[src/rtl/tans_bit_packer.sv]
// Packs variable-length tANS recoder chunks LSB-first into fixed-width words;
// on flush appends the recoder final state, zero-pads and tags the last word.
module tans_bit_packer #(
    parameter int WORD_W  = 8,
    parameter int DATA_W  = 3,
    parameter int NBITS_W = 2,
    parameter int STATE_W = 4
) (
    input  logic                         PHI,
    input  logic                         RST,
    input  logic                         in_valid,
    input  logic [NBITS_W-1:0]           in_nbits,
    input  logic [DATA_W-1:0]            in_bits,
    output logic                         in_ready,
    input  logic                         flush,
    input  logic [STATE_W-1:0]           final_state,
    output logic                         out_valid,
    input  logic                         out_ready,
    output logic [WORD_W-1:0]            out_word,
    output logic [$clog2(WORD_W+1)-1:0]  out_nbits,
    output logic                         out_last
);
    // state      | meaning
    // RUN        | accepting chunks, emitting full words
    // FLUSH_ST   | draining full words, then appending the final state
    // FLUSH_DATA | draining remaining bits, last partial word tagged out_last

    localparam int ACC_W  = WORD_W + STATE_W;
    localparam int FILL_W = $clog2(ACC_W + 1);
    localparam int ONB_W  = $clog2(WORD_W + 1);
    localparam logic [FILL_W-1:0] WORD_F  = FILL_W'(WORD_W);
    localparam logic [FILL_W-1:0] STATE_F = FILL_W'(STATE_W);

    typedef enum logic [1:0] {RUN, FLUSH_ST, FLUSH_DATA} state_t;

    state_t              state, state_nxt;
    logic [ACC_W-1:0]    acc, acc_nxt, acc_sh;
    logic [FILL_W-1:0]   fill, fill_nxt, fill_sh;
    logic [STATE_W-1:0]  fs_q;
    logic [DATA_W-1:0]   chunk;
    logic                ofree, accept, xfer, fs_append, last_load, flush_take;

    assign ofree  = !out_valid || out_ready;
    assign accept = in_valid && in_ready;

    always_ff @(posedge PHI or posedge RST) begin
        if (RST) state <= RUN;
        else     state <= state_nxt;
    end

    always_comb begin
        state_nxt = state;
        case (state)
            RUN:        if (flush)     state_nxt = FLUSH_ST;
            FLUSH_ST:   if (fs_append) state_nxt = FLUSH_DATA;
            FLUSH_DATA: if (last_load) state_nxt = RUN;
            default:                   state_nxt = RUN;
        endcase
    end

    always_comb begin
        in_ready   = 1'b0;
        xfer       = 1'b0;
        fs_append  = 1'b0;
        last_load  = 1'b0;
        flush_take = 1'b0;
        case (state)
            RUN: begin
                in_ready   = (fill < WORD_F) || ofree;
                xfer       = (fill >= WORD_F) && ofree;
                flush_take = flush;
            end
            FLUSH_ST: begin
                xfer      = (fill >= WORD_F) && ofree;
                fs_append = fill < WORD_F;
            end
            FLUSH_DATA: begin
                // fill is never 0 here: the final state always adds STATE_W bits
                xfer      = (fill > WORD_F) && ofree;
                last_load = (fill <= WORD_F) && (fill != '0) && ofree;
            end
            default: ;
        endcase
    end

    always_comb begin
        chunk = '0;
        for (int i = 0; i < DATA_W; i++)
            chunk[i] = (i < int'(in_nbits)) ? in_bits[i] : 1'b0;
        acc_sh   = xfer ? (acc >> WORD_W) : acc;
        fill_sh  = xfer ? (fill - WORD_F) : fill;
        acc_nxt  = acc_sh;
        fill_nxt = fill_sh;
        if (accept) begin
            acc_nxt  = acc_sh | (ACC_W'(chunk) << fill_sh);
            fill_nxt = fill_sh + FILL_W'(in_nbits);
        end
        if (fs_append) begin
            acc_nxt  = acc | (ACC_W'(fs_q) << fill);
            fill_nxt = fill + STATE_F;
        end
        if (last_load) begin
            acc_nxt  = '0;
            fill_nxt = '0;
        end
    end

    always_ff @(posedge PHI or posedge RST) begin
        if (RST) begin
            acc       <= '0;
            fill      <= '0;
            fs_q      <= '0;
            out_valid <= 1'b0;
            out_word  <= '0;
            out_nbits <= '0;
            out_last  <= 1'b0;
        end else begin
            acc  <= acc_nxt;
            fill <= fill_nxt;
            if (flush_take) fs_q <= final_state;
            if (xfer) begin
                out_word  <= acc[WORD_W-1:0];
                out_nbits <= ONB_W'(WORD_W);
                out_last  <= 1'b0;
                out_valid <= 1'b1;
            end else if (last_load) begin
                out_word  <= acc[WORD_W-1:0];
                out_nbits <= ONB_W'(fill);
                out_last  <= 1'b1;
                out_valid <= 1'b1;
            end else if (out_ready) begin
                out_valid <= 1'b0;
            end
        end
    end
endmodule

[config.mk]
export PLATFORM = asap7
export DESIGN_NAME = tans_bit_packer
export DESIGN_NICKNAME = d
export VERILOG_FILES = /design/src/rtl/tans_bit_packer.sv
export SDC_FILE = /design/constraint.sdc
export NUM_CORES = 1
export LEC_CHECK = 0
export BUFFER_PORTS_ARGS = -buffer_cell BUFx2_ASAP7_75t_R
export CELL_PAD_IN_SITES_DETAIL_PLACEMENT = 2
export CELL_PAD_IN_SITES_GLOBAL_PLACEMENT = 2
export CORE_UTILIZATION = 39
export CORNER = WC
export CTS_CLUSTER_DIAMETER = 30
export DETAILED_ROUTE_END_ITERATION = 6
export GPL_ROUTABILITY_DRIVEN = 1
export PLACE_DENSITY = 0.78
export SYNTH_ARGS = -nofsm -noshare
export SYNTH_HDL_FRONTEND = slang
export SYNTH_SLANG_ARGS = --single-unit
export TNS_END_PERCENT = 50
[constraint.sdc]
# times in ps, capacitances in fF
create_clock -name PHI -period 460 [get_ports PHI]
set_input_delay 115 -clock PHI [delete_from_list [all_inputs] [get_ports PHI]]
set_output_delay 115 -clock PHI [all_outputs]
set_load 0.5 [all_outputs]
Word level (Yosys, flattened, before mapping)
Cells that the tools add are included.
{"block": "totals", "register_bits": 36, "in_bits": 14, "output_inout_bits": 15, "word_cells": 70}
{"block": "classes", "n_addsub": 3, "magnitude_cmp": 7, "n_eq_ne": 5, "shifts": 2, "n_mux": 29, "bitwise_logic": 2, "reduce_logical": 14}
{"op": "12-bit two-way mux", "n": 4}
{"op": "4-bit two-way mux", "n": 6}
{"op": "12-bit OR", "n": 2}
{"op": "8-bit two-way mux", "n": 2}
{"op": "1-bit two-way mux", "n": 12}
{"op": "3-bit by 4-bit << shifter with 12-bit output", "n": 1}
{"op": "4-bit by 4-bit << shifter with 12-bit output", "n": 1}
{"op": "2-bit two-way mux", "n": 3}
{"op": "2-bit != test, second input constant", "n": 3}
{"op": "2-bit one-hot mux with 3 select lines", "n": 1}
{"op": "1-bit logical AND", "n": 5}
{"op": "4-bit by 2-bit adder with 4-bit output", "n": 1}
{"op": "4-bit by 3-bit adder with 4-bit output, second input constant", "n": 1}
{"op": "4-bit greater-or-equal comparator, second input constant", "n": 1}
{"op": "4-bit greater-than comparator, second input constant", "n": 1}
{"op": "4-bit less-or-equal comparator, second input constant", "n": 1}
{"op": "1-bit by 2-bit < comparator with 1-bit output, first input constant", "n": 2}
{"op": "4-bit < comparator, second input constant", "n": 1}
{"op": "4-bit nonzero test", "n": 1}
{"op": "4-bit subtractor, second input constant", "n": 1}
{"op": "3-bit AND reduction", "n": 1}
{"op": "3-bit nonzero test", "n": 1}
{"op": "2-bit by 1-bit == test with 1-bit output, second input constant", "n": 1}
{"op": "2-bit == test, second input constant", "n": 1}
{"op": "7 further kinds", "n": 8}

Depth between registers and ports, before layout
Gate-level depths: netlist of the first run.
{"block": "logic_depth", "depth_word": 10, "ltp_mapped": 9, "ltp_nobuf": 7}

Worst setup path after synthesis of the first run
OpenSTA, ideal clock, no wires.
{"block": "synth_timing", "kind": "register -> register", "startpoint": "register fill[1]", "endpoint": "register out_word[1]", "setup_ps": 37.4, "arrival_time_ps": 389.3, "required_time_ps": 422.6, "slack_ps": 33.3, "stages_incl_launch_ff": 9, "path_buffers": 3, "period_less_slack_ps": 426.7, "path_cell_list": "DFFASRHQNx1 > BUFx6f > AND3x2 > XNOR2x1 > OR4x1 > BUFx3 > BUFx6f > AND3x1 > AOI21x1"}
{"block": "synth_via", "elab_chain_cells": 5, "elab_cells_between_ends": 12, "classes_between": "3 x order compare; 3 x mux; 6 x reduce/logical"}
{"element": "start: declaration", "line": "38", "rtl": "logic [FILL_W-1:0] fill, fill_nxt, fill_sh;"}
{"element": "start signal: assignment", "line": "119", "rtl": "fill <= fill_nxt;"}
{"element": "4-bit less-or-equal comparator or 4-bit nonzero test (tied branches)", "line": "80", "rtl": "last_load = (fill <= WORD_F) && (fill != '0) && ofree;"}
{"element": "1-bit logical AND (2 in series)", "line": "80"}
{"element": "1-bit two-way mux", "line": "67", "rtl": "case (state)"}
{"element": "2-bit nonzero test (no source line)"}
{"element": "end signal: assignment", "line": "122", "rtl": "out_word <= acc[WORD_W-1:0];"}
{"element": "end signal: assignment", "line": "127", "rtl": "out_word <= acc[WORD_W-1:0];"}
{"element": "end: declaration", "line": "19", "rtl": "output logic [WORD_W-1:0] out_word,"}
Several ways; a longest one is shown, not always the timed one.
A chain may end at the register's enable or synchronous reset.

Worst setup path in the final report of the first run
{"block": "layout_timing", "startpoint": "register out_valid", "endpoint": "output port in_ready"}
{"block": "layout_via", "elab_chain_cells": 4}
{"element": "start: declaration", "line": "17", "rtl": "output logic out_valid,"}
{"element": "start signal: assignment", "line": "113", "rtl": "out_valid <= 1'b0;"}
{"element": "start signal: assignment", "line": "125", "rtl": "out_valid <= 1'b1;"}
{"element": "start signal: assignment", "line": "130", "rtl": "out_valid <= 1'b1;"}
{"element": "1-bit zero test", "line": "43", "rtl": "assign ofree = !out_valid || out_ready;"}
{"element": "1-bit logical OR", "line": "43"}
{"element": "1-bit logical OR", "line": "69", "rtl": "in_ready = (fill < WORD_F) || ofree;"}
{"element": "1-bit two-way mux", "line": "67"}
{"element": "end: declaration", "line": "14", "rtl": "output logic in_ready,"}
Every way passes these cells.

==> flow_summary.ini, run 1 <==
[run_status]
status = completed

[layout]
fillCellCount = 509
finalNonFillerCells = 371
syn2layout_area_growth_pct = 16.2
antenna_cells = 0
drive_gt1_share_pct = 34.8
nets = 319
fin_util_pct = 46.8

[clock_network]
clk_path_buf_depth = 2
cts_made_buffers = 5
cts_tree = done
cts-root-buf = BUFx2
hold_buffers = 0
clock-sinks = 36
clk_pin_slew_worst_paths_ps = 59
htree_levels = 2
clock_latency_ps = 82

[synthesis]
netlist_area_um2 = 32.8
ys.flop_type = DFFASRHQNx1
avgSynthCellArea_um2 = 0.134
synth_top_area_cell = DFFASRHQNx1
synth_seq_cells = 36
synth_cell_types = 32
yosysSeqAreaShare_pct = 41.6
synth_most_common_cell = DFFASRHQNx1
synth_top_area_share_pct = 41.6
syn_inst = 245
synth_common_cells = 36 x DFFASRHQNx1, 31 x INVx1, 19 x AND3x1, 19 x OA21x2, 17 x NAND2x1
ys_warn_count = 1
ys_top_cells_by_area = DFFASRHQNx1 42%, OA21x2 5.9%, AND3x1 5.1%, NAND2x1 4.5%, AND2x2 4.3%
async_flop_share_pct = 100

[critical_path]
critPathMaxFanout = 4
worstReg2RegStart = state[0]
endpoint = in_ready
cp.required_ps = 345
r2r-end = out_word[1]
arrival_ps = 329
worst_setup_path_end_kind = output port
reg2reg_setup_slack_ps = 24
cp-start-kind = flip-flop
path_class = flip-flop to output port
worstRegToRegCells = 6
setup.worst_path.start = out_valid

[die]
fp.dieArea_um2 = 125
die_w_um = 11.2
initial_utilization_pct = 40.3
fp.coreArea_um2 = 81.3
die_height_um = 11.2
rows = 33
pin_count = 29

[sta]
worst_slew_pin_slew_ps = 253
fmaxAchievable_mhz = 2250
finalCriticalPeriod_ps = 444
period_share_pct = 96.5
clock_skew_ps = 8.75
setup_tns_ps = 0
slew_violations = 0
setup_violations = 0
whs_ps = 56.5
rsz0062_at_grt = yes
relSlewSlack_pct = 21.1
hold_viol_final = 0

[detailed_routing]
drc_errors = 0
via_per_inst = 6.61
via_count = 2453
post_drt_wl_per_cell_um = 2.01
drt_iter0_markers = 100
wirelength_um = 744
drtAntennaViolNets = 0
dr.pass1.iters = 3

[global_route]
grt_use_total_pct = 7.80
first_global_vias = 2512
grt_pass1_wl_mm = 1.25
grt_max_degree = 37
overflow = 0

[min_path]
hp-class = input pin to flip-flop

[placement]
io_buffers = 28
gp_congestion = 0.571
dp_cells = 362
hpwl_um = 569

[pwr]
power_leakage_nw = 353
p_per_area_nw_per_um2 = 12100
irDropWorstVdd_v = 0.00238

[run]
maxCapViolCount = 0
-- timing repair --
item / in CTS / in global routing
endpoints found under the setup margin: 1 / 2
pin swaps: 0 / 1
gates resized for setup: 0 / 2
setup buffers: 1 / 0
-- power by group --
group          internal, mW  switching (mW)
Clock                0.0175          0.0263
Sequential            0.117          0.0235
Combinational         0.141           0.135
Total                 0.275           0.185
-- cell families (layout without fill, tap and decap cells) --
kind of cell             Yosys count  count (layout)  synth area share, %
AO/OA/AOI/OAI                     76              76                 25.6
other                              1              36                0.133
buffers and inverters             55              80                 10.5
AND/OR/NAND/NOR                   75              75                 20.9
flip-flops                        36              36                 41.6
XOR/XNOR                           1               1                0.534
adder cells (fa/ha/maj)            1               1                0.623
-- routing by layer --
metal	wire length (um)	vias up	track usage (%)
M3	382	102	16.6
M4	48	21	2.18
M1	-	914	-
M2	297	1416	17.2
M6	0	0	0
M5	16	0	1.72
M7	0	-	0
-- per-stage QoR --
stage               setup WS, ps  cell area [um2]  power (mW)
finish                      16.0             38.1       0.461
global route               -2.13             38.1       0.484
CTS                         7.50             38.1       0.463
detailed placement          10.5             37.3       0.420
global placement            18.9             37.3       0.414
floorplan                   33.3             34.3       0.387
-- placed cells by master (no fill, tap or decap), drive strengths merged --
cell type,count
FA,1
INV,33
OR2,2
OAI22,2
BUF,47
AO31,1
AO222,1
DFFASRHQN,36
NAND3,1
AO32,11
OR3,8
NOR2,4
TIEHI,36
AND3,20
AOI21,10
XNOR2,1
OAI21,2
OA21,19
AND4,3
AND2,17
OA22,1
OA211,12
AO22,1
OR4,2
NAND2,18
AO21,16
-- flip-flops by register name, indices dropped and copies added (netlist names) --
name,count
out_last,1
out_word,8
acc,12
state,2
fs_q,4
out_nbits,4
out_valid,1
fill,4
-- critical path, cell delays in order (launching register included) --
cell and delay, ps:
DFFASRHQNx1 116, OR3x1 66, AND3x1 38, BUFx3 29
-- worst min path at each step --
stage                              start  endpoint  slack, ps  depth (start not counted)
final                     final_state[1]   fs_q[1]         57                          2
after floorplan                 out_last  out_last         82                          1
after detailed placement        out_last  out_last         86                          1
after CTS                 final_state[1]   fs_q[1]         55                          2
after global placement          out_last  out_last         85                          1
after global routing      final_state[1]   fs_q[1]         52                          2
-- area by class of cell --
class                   instances  area (um2)  area share (%)
clock buffers                   6       0.569            1.49
clock inverters                 2       0.160           0.421
inverters                      31        1.37            3.60
multi-input cells             153        15.6            41.0
flip-flops and latches         36        13.6            35.8
well taps                      66        1.92            5.05
tie cells                      36        1.57            4.13
repair buffers                 41        3.21            8.42
(Power assumes the default switching activity.)
==> run 2: changes to the inputs <==
- ABC_AREA: not set -> 1
- CORE_UTILIZATION: 39 -> 40
- PLACE_DENSITY: 0.78 -> 0.79
==> run 2 against run 1 <==
- first-iteration DRC count decreased by 68%
- critical path depth increased by 1
- combinational power increased by 18%
- critical path type unchanged
- critical endpoint unchanged
==> flow_summary.ini, run 2 <==
[clock_network]
cts_tree = done
clk_path_buf_depth = 2
cts_made_buffers = 5
hold_buffers = 0
clock-sinks = 36
clk_pin_slew_worst_paths_ps = 55
cts-root-buf = BUFx2
clock_latency_ps = 79
htree_levels = 2

[sta]
finalCriticalPeriod_ps = 445
rsz0062_at_grt = no
period_share_pct = 96.7
fmaxAchievable_mhz = 2250
relSlewSlack_pct = 22.2
setup_violations = 0
slew_violations = 0
worst_slew_pin_slew_ps = 249
clock_skew_ps = 8.40
setup_tns_ps = 0
hold_viol_final = 0

[layout]
syn2layout_area_growth_pct = 16.7
multi_input_area_um2 = 21.3
finalNonFillerCells = 445
largest-register = acc
final_common_cell = BUFx2
antenna_cells = 0
regArea_um2 = 13.6
mostFrequentLayoutCells = 57 x BUFx2, 46 x INVx1, 42 x AOI21x1
drive_gt1_share_pct = 23.6
largest_reg_flops = 12
fin_area_um2 = 45.7
nets = 388
fillCellCount = 654
top_regs = acc (12), out_word (8)

[critical_path]
critPathMaxFanout = 4
cp_num_buf_inv = 3
cp_top_family = flip-flops
cp.required_ps = 345
arrival_ps = 330
cpMaxStageDelayCell = DFFASRHQNx1
path_class = flip-flop to output port
critPathMaxStageDelay_ps = 123
crit_path_frequent_cell = BUFx2
worst_setup_path_end_kind = output port
path_cells = INVx3 > AOI21x1 > BUFx2 > BUFx2
cp-start-kind = flip-flop
reg2reg_setup_slack_ps = 22

[synthesis]
yosysSeqAreaShare_pct = 34.9
synth_seq_cells = 36
async_flop_share_pct = 100
synth_top_area_cell = DFFASRHQNx1
synth_most_common_cell = INVx1
syn_inst = 290
ys_warn_count = 1
synth_common_cells = 47 x INVx1, 42 x AOI21x1, 36 x DFFASRHQNx1
synth_cell_types = 32
netlist_area_um2 = 39.1
synth_top_area_share_pct = 34.9
ys_top_cells_by_area = DFFASRHQNx1 35%, AOI21x1 13%, OAI21x1 8.3%, NOR2x1 7.4%, NAND2x1 6.5%
avgSynthCellArea_um2 = 0.135
ys.flop_type = DFFASRHQNx1

[global_route]
grt_max_degree = 37
gr-usage-m4_pct = 1.62
overflow = 0
grt_use_total_pct = 8.10
grt_pass1_wl_mm = 1.41
grt.busiest_layer = M3
m2_usage_pct = 18.0
first_global_vias = 2656
grtUsagem3_pct = 18.1

[detailed_routing]
post_drt_wl_per_cell_um = 2.02
drc_errors = 0
drtAntennaViolNets = 0
drt_iter0_markers = 32
via_count = 2748
via_per_inst = 6.18
wirelength_um = 898
dr.pass1.iters = 3

[pwr]
seq_power_share_pct = 27.7
power_leakage_nw = 413
netSwitchingFraction_pct = 50.1
irDropWorstVdd_v = 0.00294
p_clk_share_pct = 8.2
p_per_area_nw_per_um2 = 11100
power_frac_comb_pct = 64.2
p_sw_mw = 0.254
intPower_mw = 0.253

[min_path]
hp-class = input pin to flip-flop

[run]
maxCapViolCount = 0

[placement]
io_buffers = 28
dp_cells = 430
hpwl_um = 717
gp_congestion = 0.550
placed_cell_area_um2 = 44.4

[die]
fp.coreArea_um2 = 95.5
pin_count = 29
initial_utilization_pct = 41.0
die_height_um = 11.9
rows = 36
fp.dieArea_um2 = 141
die_w_um = 11.9

[run_status]
status = completed
## run 2: cell types whose count changed after synthesis, moves of 11 or more
cell / previous run / this run
AOI21x1: 10 / 42
NAND2x1: 17 / 29
OA21x2: 19 / 4
NOR2x1: 4 / 33
OAI21x1: 2 / 28
AND3x1: 19 / 3
AO32x1: 11 / 0
BUFx2: 16 / 3
INVx1: 31 / 47
AND2x2: 16 / 1
OA211x2: 12 / 0
## run 2: path summary, 6_finish.rpt
kind                           startpoint      endpoint  cells after the start
hold reg to reg              out_nbits[0]  out_nbits[0]                      1
max in group asynchronous             RST        acc[3]                      2
setup reg to reg                  fill[3]       fill[1]                      8
setup / recovery                  fill[3]      in_ready                      4
hold / removal             final_state[0]       fs_q[0]                      2
min in group asynchronous             RST     out_valid                      2
## run 2: power groups by stage
stage / registers [mW] / clock network, mW / logic, mW
floorplan: 0.135 / 0 / 0.282
global placement: 0.144 / 0 / 0.313
detailed placement: 0.146 / 0 / 0.319
CTS: 0.141 / 0.0424 / 0.325
global route: 0.143 / 0.0442 / 0.347
finish: 0.140 / 0.0416 / 0.326
## run 2: cells by family (layout without fill, tap and decap cells)
group	count (synthesis)	after routing	share of synthesized area, %
AO/OA/AOI/OAI	94	94	28.6
other	1	36	0.112
adder cells (fa/ha/maj)	1	1	0.521
buffers and inverters	65	113	10.8
AND/OR/NAND/NOR	93	93	25.1
flip-flops	36	36	34.9
## run 2: layout make-up
type	count	area share, %
Inverter	51	5.17
Tap cell	72	4.60
Timing Repair Buffer	55	8.91
Clock buffer	7	1.40
Tie cell	36	3.45
Multi-Input combinational cell	188	46.6
Sequential cell	36	29.9
## run 2: what timing repair did
action | 4_1_cts | 5_1_grt
endpoints found under the setup margin | 1 | 1
pin swaps | 0 | 1
setup buffers | 3 | 5
gates resized for setup | 1 | 0
## run 2: routing by layer
layer  wire, um  share of wire, %
M7            0                 0
M2          339                38
M3          492                55
M6            0                 0
M4           51               5.7
M5           15               1.7
## run 2: metrics by stage
stage	setup slack, ps	hold slack [ps]	power [mW]	utilization [%]
2_1_floorplan	14.7	78.8	0.417	-
3_3_place_gp	45.2	82.0	0.458	46.5
3_5_place_dp	37.4	82.9	0.464	46.5
4_1_cts	6.40	56.6	0.508	47.4
5_1_grt	3.79	53.1	0.535	47.8
6_report	15.1	58.1	0.508	47.8
==> run 3: changes to the inputs <==
- CORE_UTILIZATION: 40 -> 36
- MAX_ROUTING_LAYER: not set -> M5
- PLACE_DENSITY: 0.79 -> 0.75
- clock period: 460 -> 360 ps (I/O delays scaled with it)
==> run 3 against run 2 <==
- the flow now finishes with violations (negative setup slack)
- critical path depth rose by 1
- global-route usage rose by 2.6 points
- combinational power rose by 62%
- count of clock-buffer cells in the layout fell by 1
- die area rose by 9.2%
- largest power group unchanged
==> flow_summary.ini, run 3 (synthesis results as in run 2) <==
[run_status]
status = complete, but fails checks
failed_checks = negative setup slack

[die]
die_w_um = 12.4
pin_count = 29
rows = 38
fp.dieArea_um2 = 154
initial_utilization_pct = 36.8
die_height_um = 12.4
fp.coreArea_um2 = 106

[pwr]
power_leakage_nw = 551
irDropWorstVdd_v = 0.00514
p_per_area_nw_per_um2 = 14700
total_power_mw = 0.762

[detailed_routing]
via_per_inst = 5.81
drtAntennaViolNets = 0
drt_iter0_markers = 19
dr.pass1.iters = 2
wirelength_um = 964
via_count = 2875
post_drt_wl_per_cell_um = 1.95
drc_errors = 0

[clock_network]
clock-sinks = 36
cts_tree = done
htree_levels = 2
cts-root-buf = BUFx2
clk_path_buf_depth = 2
cts_made_buffers = 5
clk_pin_slew_worst_paths_ps = 57
clock_latency_ps = 82

[placement]
dp_cells = 466
hpwl_um = 746
gp_congestion = 0.624
io_buffers = 28

[layout]
largest-register = acc
final_common_cell = BUFx2
largest_reg_flops = 12
nets = 433
syn2layout_area_growth_pct = 32.6
mostFrequentLayoutCells = 71 x BUFx2, 43 x INVx1, 42 x AOI21x1
fin_util_pct = 48.8
drive_gt1_share_pct = 35.1
antenna_cells = 0
finalNonFillerCells = 495
top_regs = acc (12), out_word (8)

[sta]
fin_ws_ps = -66.2
rsz0062_at_grt = yes
finalCriticalPeriod_ps = 426
hold_viol_final = 0
worst_slew_pin_slew_ps = 247
clock_skew_ps = 9.75
fmaxAchievable_mhz = 2350
setup_tns_ps = -1137
setup_violations = 31
period_share_pct = 118
whs_ps = 28.6
relSlewSlack_pct = 22.7
slew_violations = 0

[critical_path]
path_class = flip-flop to output port
path_cells = BUFx3 > NAND2x2 > AOI21x1 > BUFx3 > BUFx6f
worst-path-stages = 5
critPathMaxStageDelay_ps = 111
worstRegToRegCells = 9
reg2reg_setup_slack_ps = -45
cp_top_family = flip-flops
endpoint = in_ready
critPathMaxFanout = 2
worstReg2RegStart = state[0]
arrival_ps = 336
cp-start-kind = flip-flop
cp_num_buf_inv = 3
setup.worst_path.start = state[1]
worst_setup_path_end_kind = output port
r2r-end = out_word[1]
cp.required_ps = 270
crit_path_frequent_cell = BUFx3
cpMaxStageDelayCell = DFFASRHQNx1

[global_route]
first_global_vias = 3005
grt_pass1_wl_mm = 1.57
grt_use_total_pct = 10.7
overflow = 0
grt_max_degree = 37

[run]
maxCapViolCount = 0

[min_path]
hp-class = input pin to flip-flop
-- run 3: cell types whose count changed in the layout (fill, tap and decap cells not counted), moves of 2 or more --
| cell | before | now |
|---|---|---|
| INVx2 | 2 | 4 |
| BUFx6f | 0 | 19 |
| BUFx2 | 57 | 71 |
| NAND2x1 | 29 | 21 |
| BUFx3 | 4 | 12 |
| INVx1 | 46 | 43 |
| NAND2x2 | 5 | 13 |
| INVx5 | 0 | 2 |
| BUFx12f | 0 | 2 |
-- run 3: where the power goes --
part | internal (mW) | leakage (nW) | total, mW | switching, mW
combinational | 0.232 | 458 | 0.529 | 0.296
clock | 0.0225 | 11.4 | 0.0569 | 0.0345
sequential | 0.147 | 81.8 | 0.176 | 0.0294
total | 0.401 | 551 | 0.762 | 0.360
-- run 3: worst min-delay path by stage --
stage / startpoint / to / slack [ps] / cells after the start
after floorplan: out_nbits[1] / out_nbits[1] / 79 / 1
after global placement: out_nbits[1] / out_nbits[1] / 81 / 1
after detailed placement: out_nbits[1] / out_nbits[1] / 83 / 1
after CTS: final_state[0] / fs_q[0] / 26 / 2
after global routing: final_state[2] / fs_q[2] / 22 / 2
final: final_state[2] / fs_q[2] / 29 / 2
-- run 3: timing repair --
item,in CTS,in global routing
resized for setup,37,11
gates cloned,3,1
endpoints found under the setup margin,31,31
setup buffers,13,4
hold buffers,0,0
pin swaps,24,16
-- run 3: area by class of cell --
cell class,count,area (um2)
Inverter,51,2.54
Clock inverter,2,0.160
Timing Repair Buffer,99,9.16
Tie cell,36,1.57
Fill cell,735,54.5
Sequential cell,36,13.6
Multi-Input combinational cell,188,21.9
Tap cell,76,2.22
Timing Repair inverter,1,0.0875
Clock buffer,6,0.569
-- run 3: through the flow --
stage                     instance area (um2)  setup slack [ps]
final                                    51.9             -66.2
after detailed placement                 47.6             -39.4
after global placement                   47.6             -26.2
after global routing                     51.9             -82.1
after CTS                                51.1             -71.0
after floorplan                          40.8             -74.9
-- run 3: per-layer routing --
metal	wire length (um)	GRT usage, %
M3	543	19.1
M5	14	1.36
M7	0	-
M2	361	17.3
M6	0	-
M4	46	1.55
-- run 3: worst register-to-register path, stage by stage, from the launching register on --
cell,delay (ps)
DFFASRHQNx1,124
BUFx3,46
BUFx6f,26
OAI21x1,25
NOR2x2,30
NAND2x2,37
INVx2,25
BUFx6f,35
AOI211x1,36
NOR2x2,21
